**src/rtl/clk_gen_pkg.sv**
```systemverilog
// Shared constants for the clock-generator stages.
//   ds_width_gp     : width of the downsample value used by the divider and config interface
//   ds_reset_val_gp : downsample value in force after reset
//   ds_val_t        : convenience type for a downsample value of the default width
package clk_gen_pkg;

    localparam int ds_width_gp     = 8;
    localparam int ds_reset_val_gp = 0;

    typedef logic [ds_width_gp-1:0] ds_val_t;

endpackage

```
**src/rtl/clk_gen_ds_counter.sv**
```systemverilog
// Divide counter for the clock downsampler.
// Counts 0..ds_active_i and flips the output level each time it reaches
// ds_active_i, giving an output period of 2*(ds_active_i+1) clk_i cycles.
// Ports:
//   clk_i       : raw oscillator clock
//   reset_i     : synchronous active-high reset
//   en_i        : count enable; low holds counter and output level
//   ds_active_i : downsample value currently in force
//   toggle_o    : high in the cycle whose posedge will flip clk_o
//   clk_o       : divided clock level (registered)
module clk_gen_ds_counter
    import clk_gen_pkg::*;
#(
    parameter int width_p = ds_width_gp
) (
    input  logic               clk_i,
    input  logic               reset_i,
    input  logic               en_i,
    input  logic [width_p-1:0] ds_active_i,
    output logic               toggle_o,
    output logic               clk_o
);

    logic [width_p-1:0] cnt_r;

    // The active value only changes on a toggle, when the counter returns to 0,
    // so the equality compare is enough to keep cnt_r <= ds_active_i.
    assign toggle_o = en_i & (cnt_r == ds_active_i);

    // NOTE: sequential state uses non-blocking assignments so every register
    // samples pre-edge values regardless of statement order.
    always_ff @(posedge clk_i) begin
        if (reset_i) begin
            cnt_r <= '0;
            clk_o <= 1'b0;
        end else if (toggle_o) begin
            cnt_r <= '0;
            clk_o <= ~clk_o;
        end else if (en_i) begin
            cnt_r <= cnt_r + width_p'(1);
        end
    end

endmodule

```
**src/rtl/clk_gen_downsampler.sv**
```systemverilog
// Programmable even divider for the ring-oscillator output.
// A new downsample value N is taken through a valid/ready handshake into a
// shadow register and moved into force only at the end of a full output
// period (clk_o falling), so the core never sees a runt pulse.
// Output period = 2*(N+1) clk_i cycles, 50% duty.
// Ports:
//   clk_i        : raw oscillator clock, the only clock
//   reset_i      : synchronous active-high reset, dominates all inputs
//   en_i         : count enable
//   ds_v_i       : new downsample value valid
//   ds_i         : new downsample value N
//   ds_ready_o   : a new value can be accepted
//   ds_pending_o : a value is accepted but not yet applied
//   ds_active_o  : downsample value currently in force
//   clk_o        : divided clock (registered)
module clk_gen_downsampler
    import clk_gen_pkg::*;
#(
    parameter int                 width_p     = ds_width_gp,
    parameter logic [width_p-1:0] reset_val_p = width_p'(ds_reset_val_gp)
) (
    input  logic               clk_i,
    input  logic               reset_i,
    input  logic               en_i,
    input  logic               ds_v_i,
    input  logic [width_p-1:0] ds_i,
    output logic               ds_ready_o,
    output logic               ds_pending_o,
    output logic [width_p-1:0] ds_active_o,
    output logic               clk_o
);

    logic [width_p-1:0] shadow_r;
    logic               toggle;
    logic               accept;
    logic               apply;

    clk_gen_ds_counter #(
        .width_p (width_p)
    ) u_cnt (
        .clk_i       (clk_i),
        .reset_i     (reset_i),
        .en_i        (en_i),
        .ds_active_i (ds_active_o),
        .toggle_o    (toggle),
        .clk_o       (clk_o)
    );

    assign ds_ready_o = ~ds_pending_o;
    assign accept     = ds_v_i & ds_ready_o;
    // A toggle while clk_o is high is the 1->0 edge that closes a full period.
    assign apply      = toggle & clk_o & ds_pending_o;

    // NOTE: reset restores every register here; a pending value is discarded
    // rather than carried across reset.
    always_ff @(posedge clk_i) begin
        if (reset_i) begin
            shadow_r     <= '0;
            ds_active_o  <= reset_val_p;
            ds_pending_o <= 1'b0;
        end else if (accept) begin
            // accept and apply are exclusive: accept needs pending low, apply needs it high
            shadow_r     <= ds_i;
            ds_pending_o <= 1'b1;
        end else if (apply) begin
            ds_active_o  <= shadow_r;
            ds_pending_o <= 1'b0;
        end
    end

endmodule

```
**config.mk**
```make
export PLATFORM = asap7
export DESIGN_NAME = clk_gen_downsampler
export DESIGN_NICKNAME = d
export VERILOG_FILES = /design/src/rtl/clk_gen_pkg.sv /design/src/rtl/clk_gen_ds_counter.sv /design/src/rtl/clk_gen_downsampler.sv
export SDC_FILE = /design/constraint.sdc
export NUM_CORES = 1
export LEC_CHECK = 0
export BUFFER_PORTS_ARGS = -buffer_cell BUFx2_ASAP7_75t_R
export CAP_MARGIN = 20
export CORE_MARGIN = 0.5
export CORE_UTILIZATION = 60
export CORNER = TC
export CTS_CLUSTER_SIZE = 10
export DETAILED_ROUTE_END_ITERATION = 8
export GPL_TIMING_DRIVEN = 0
export PLACE_DENSITY = 0.85
export SETUP_SLACK_MARGIN = 10.0
export SLEW_MARGIN = 20
export SYNTH_ARGS = -nofsm -noshare
export SYNTH_HDL_FRONTEND = slang
export SYNTH_HIERARCHICAL = 1
export SYNTH_MINIMUM_KEEP_SIZE = 0
export SYNTH_SLANG_ARGS = --single-unit
```
**constraint.sdc**
```tcl
# times in ps, capacitances in fF
create_clock -name clk_i -period 755 [get_ports clk_i]
set_input_delay 0 -clock clk_i [delete_from_list [all_inputs] [get_ports clk_i]]
set_output_delay 0 -clock clk_i [all_outputs]
set_load 1 [all_outputs]
```
; ---- After elaboration in Yosys (flattened, before gate mapping)
; Index checks and enable logic that the tools add are counted.
[totals]
register_bits = 26
inputBits = 12
output_inout_bits = 11
wordCells = 19
[op_classes]
n_addsub = 1
eq_ne = 1
n_mux = 2
n_bitwise = 7
n_reduce_logical = 3
[op_table]
columns = operator, n
row1 = 8-bit by 1-bit adder with 8-bit output (second input constant), 1
row2 = 8-bit == test, 1
row3 = 1-bit bitwise AND, 4
row4 = 1-bit inverter, 3
row5 = 1-bit two-way mux, 2
row6 = 2-bit AND reduction, 1
row7 = 2-bit nonzero test, 1
row8 = 2-bit OR reduction, 1

; ---- Logic depth before layout (Yosys ltp)
[depth]
ltp_word = 6
ltp_mapped = 7
depth_no_buf = 7

; ---- Modules after synthesis
; Netlist, hierarchy kept.
[modules_own_cells]
columns = mod, instances, cells_per_inst, area_each_um2, seq_area_each_um2
row1 = clk_gen_downsampler, 1, 75, 9.958, 4.957
row2 = clk_gen_ds_counter, 1, 60, 8.719, 2.624

; ---- Worst setup path before layout
; Ideal clock, no wire load.
[synth_path]
kind = reg-to-reg
startpoint = reg u_cnt.cnt_r[5]
endpoint = reg ds_active_o[0]
setup_ps = 6.8
t_arrival_ps = 253.7
t_required_ps = 748.2
setup_slack_ps = 494.6
stages_incl_launch_ff = 7
n_path_buf = 0
synth_period_minus_slack_ps = 260.4
cell_sequence = DFFHQNx1 XOR2x2 AND4x1 AND3x1 NAND2x2 OR3x1 OA211x2
[synth_between]
elab_chain_len = 5
[synth_rtl]
columns = element, line_no
row1 = from (decl), clk_gen_ds_counter.sv:24  ; logic [width_p-1:0] cnt_r;
row2 = from (signal assigned), clk_gen_ds_counter.sv:40  ; cnt_r <= cnt_r + width_p'(1);
row3 = 8-bit == test, clk_gen_ds_counter.sv:28  ; assign toggle_o = en_i & (cnt_r == ds_active_i);
row4 = 1-bit bitwise AND, clk_gen_ds_counter.sv:28
row5 = net toggle, clk_gen_downsampler.sv:34  ; logic toggle;
row6 = 1-bit bitwise AND (2 in series), clk_gen_downsampler.sv:52  ; assign apply = toggle & clk_o & ds_pending_o;
row7 = 2-bit AND reduction (no line), n/a
row8 = to (signal assigned), clk_gen_downsampler.sv:59  ; ds_active_o <= reset_val_p;
row9 = to (signal assigned), clk_gen_downsampler.sv:66  ; ds_active_o <= shadow_r;
row10 = to (decl), clk_gen_downsampler.sv:29  ; output logic [width_p-1:0] ds_active_o,
; The timed path passes the listed nets, and every way through them passes these cells.
; A chain may end at the register's enable or synchronous reset.

; ---- Worst setup path after layout
[layout_path]
startpoint = reg ds_active_o[5]
endpoint = reg ds_active_o[6]
[layout_between]
elab_chain_len = 5
[layout_rtl]
columns = element, line_no
row1 = 8-bit == test, clk_gen_ds_counter.sv:28
row2 = 1-bit bitwise AND, clk_gen_ds_counter.sv:28
row3 = net toggle, clk_gen_downsampler.sv:34
row4 = 1-bit bitwise AND (2 in series), clk_gen_downsampler.sv:52
row5 = 2-bit AND reduction (no line), n/a
; The timed path passes the listed nets, and every way through them passes these cells.

==> flow_metrics.env <==
export IMPL_status="completed"
export IMPL_cp_max_fo=10
export IMPL_cp_data_arrival_time_ps=320
export IMPL_routed_wl_microns=334
export IMPL_die_w_microns=6.58
export IMPL_power_density_mw_per_mm2=3590
export IMPL_max_freq_ghz=3.55
export IMPL_cts_tree="built"
export IMPL_synth_seq_area_share_pct=40.6
export IMPL_worst_slew_pin_slew_ps=59.4
export IMPL_die_h_microns=6.58
export IMPL_grt_max_degree=16
export IMPL_clock_root_buffer="BUFx2"
export IMPL_grt_usage_pct=10.3
export IMPL_grt_pass1_wl_microns=559
export IMPL_hold_path_class="input pin to flip-flop"
export IMPL_async_flop_share_pct=0
export IMPL_drive_above_1_share_pct=53.0
export IMPL_finalHoldViolCount=0
export IMPL_synth_cells=135
export IMPL_final_instance_count_excl_fill=223
export IMPL_peakVddDrop_mv=1.91
export IMPL_clkLatencyLatePin_ps=53
export IMPL_place_ws_ps=478
export IMPL_slew_viol_final=0
export IMPL_rsz0062_at_grt="no"
export IMPL_reg2regPathDepth=7
export IMPL_endpoint_kind="flip-flop"
export IMPL_fin_util_pct=78.5
export IMPL_period_share_pct=37.3
export IMPL_synth_avg_cell_area_sq_um=0.138
export IMPL_synth_nets=147
export IMPL_ys_flop_type="DFFHQNx1"
export IMPL_rows=20
export IMPL_hpwlAfterDp_microns=228
export IMPL_ioPinCount=23
export IMPL_crit_type="flip-flop to flip-flop"
export IMPL_hold_depth=4
export IMPL_synthTopCellsByArea="DFFHQNx1 (41%), OA211x2 (11%), OR3x1 (5.6%), INVx1 (4.9%), OAI21x1 (4.4%)"
export IMPL_overflow=0
export IMPL_vias_per_cell=6.34
export IMPL_cts_sinks=26
export IMPL_critPathMaxStageDelay_ps=58
export IMPL_hold_start="ds_i[5]"
export IMPL_worstPathRequired_ps=794
export IMPL_syn_to_final_growth_pct=25.0
export IMPL_grt_pass1_vias=1371
export IMPL_ys_seq_elements=26
export IMPL_synthDistinctLibCells=28
export IMPL_rr_startpoint="ds_active_o[5]"
export IMPL_numPortBuffers=22
export IMPL_worst_setup_path_start_kind="flip-flop"
export IMPL_drtAntennaViolNets=0
export IMPL_dr_pass1_iters=4
export IMPL_num_nets_final=196
export IMPL_wl_per_cell_microns=1.50
export IMPL_num_antenna_cells=0
export IMPL_gp_congestion=0.497
export IMPL_yosysMostFrequentCell="DFFHQNx1"
export IMPL_cap_viol_max_count=0
export IMPL_synth_area_sq_um=18.7
export IMPL_maxSlewHeadroom_pct=81.4
export IMPL_worstReg2RegEnd="ds_active_o[6]"
export IMPL_synth_top_area_share_pct=40.6
export IMPL_ys_warnings_count=33
export IMPL_cp_num_buf_inv=1
export IMPL_fin_area_sq_um=23.3
export IMPL_synth_top_area_cell="DFFHQNx1"
export IMPL_clk_pin_slew_ps=47
export IMPL_worstHoldEndpoint="shadow_r[5]"
export IMPL_cts_path_max_buffers=2
export IMPL_drt_initial_drc_count=28
export IMPL_fin_crit_ps=282
export IMPL_cts_made_buffers=3
export IMPL_critical_path_top_delay_family="simple AND/OR/NAND/NOR gates"
export IMPL_dieArea_sq_um=43.3
export IMPL_slowest_stage="DFFHQNx1"
export IMPL_finClkSkew_ps=6.78
export IMPL_static_leakage_power_uw=0.0218
export IMPL_reg2reg_setup_slack_ps=473
export IMPL_initial_core_util_pct=62.8
export IMPL_core_sq_um=29.7
export IMPL_setup_viol_count_final=0
export IMPL_route_detailed_drc=0
export IMPL_htree_levels=1
export IMPL_finalSetupTns_ps=0
export IMPL_dpl_cell_area_sq_um=21.4
export IMPL_vias=1413
export IMPL_synthTopCellsByCount="DFFHQNx1 (26), INVx1 (21), OA211x2 (18)"
export IMPL_placed_cells=197
export IMPL_fin_ws_ps=473
export IMPL_worstPathCellList="INVx1 -> XOR2x2 -> AND4x1 -> AND3x1 -> NAND2x2 -> NOR2x2 -> OA211x2"
==> worst max-delay path by stage <==
stage	slack (ps)	cells past startpoint	from	end
floorplan	495	6	u_cnt/cnt_r[5]	ds_active_o[0]
global placement	483	6	u_cnt/cnt_r[5]	ds_active_o[7]
detailed placement	478	6	u_cnt/cnt_r[5]	ds_active_o[0]
CTS	476	6	u_cnt/cnt_r[5]	ds_active_o[4]
global route	465	6	u_cnt/cnt_r[5]	ds_active_o[4]
finish	473	7	ds_active_o[5]	ds_active_o[6]
==> cells by family (layout without fill, tap and decap cells) <==
family	after synthesis	count (layout)	synth area share, %
AO/OA/AOI/OAI	37	37	24.7
AND/OR/NAND/NOR	36	36	18.7
buffers and inverters	28	76	9.13
flip-flops	26	26	40.6
XOR/XNOR	8	8	6.87
==> registers in the layout, indices dropped and copies added, names as in the netlist <==
register and cells:
ds_active_o 8, u_cnt/clk_o 1, shadow_r 8, ds_pending_o 1
u_cnt/cnt_r 8
==> worst min-delay path: stages <==
cell and delay [ps]:
BUFx2 15, BUFx2 17, BUFx2 17, OA211x2 30
==> report_power, final <==
group	switching (uW)	internal, uW
registers	1.54	43.8
clock network	12.8	4.72
logic	9.79	11.1
==> layer usage <==
layer | wire (microns) | vias to the layer above | track usage [%]
M1 | - | 561 | -
M2 | 116 | 746 | 21.6
M3 | 176 | 91 | 21.8
M4 | 26 | 15 | 2.38
M5 | 14 | 0 | 4.28
M6 | 0 | 0 | 0
M7 | 0 | - | 0
==> per-stage QoR <==
step / power [uW] / hold WS (ps)
6_report: 83.7 / 5.41
5_1_grt: 85.8 / 2.36
4_1_cts: 83.8 / 2.61
3_5_place_dp: 66.0 / 29.9
3_3_place_gp: 65.5 / 29.3
2_1_floorplan: 62.2 / 10.2
==> what timing repair did <==
| item | 4_1_cts | 5_1_grt |
|---|---|---|
| gates resized for setup | 0 | 0 |
| setup buffers | 0 | 0 |
| hold endpoints to repair | 13 | 0 |
| hold buffers | 22 | 0 |
==> cell type report <==
class / instances / area, sq um
tap: 40 / 1.17
timing repair buffer: 44 / 3.21
inverter: 21 / 0.919
sequential: 26 / 7.58
multi-input combinational: 81 / 9.39
clock inverter: 1 / 0.0729
clock buffer: 3 / 0.219
fill: 141 / 6.40
buffer: 7 / 0.787
==> placed cells by master, fill, tap and decap left out <==
cell type / instances
AOI22x1: 2
OA21x2: 4
OR5x2: 1
XOR2x2: 4
BUFx6f: 3
BUFx2: 49
NOR3x1: 1
AND3x1: 4
OA211x2: 18
BUFx4f: 1
OR4x1: 1
AO22x1: 1
AND4x1: 2
OR2x2: 1
DFFHQNx1: 26
INVx3: 1
NOR2x2: 1
AO22x2: 1
AND2x2: 3
NAND2x2: 2
XNOR2x2: 4
OAI22x1: 1
OR3x1: 12
NAND2x1: 8
OAI21x1: 7
BUFx3: 1
OA31x2: 2
OA22x2: 1
INVx1: 21
(Power assumes the default switching activity.)
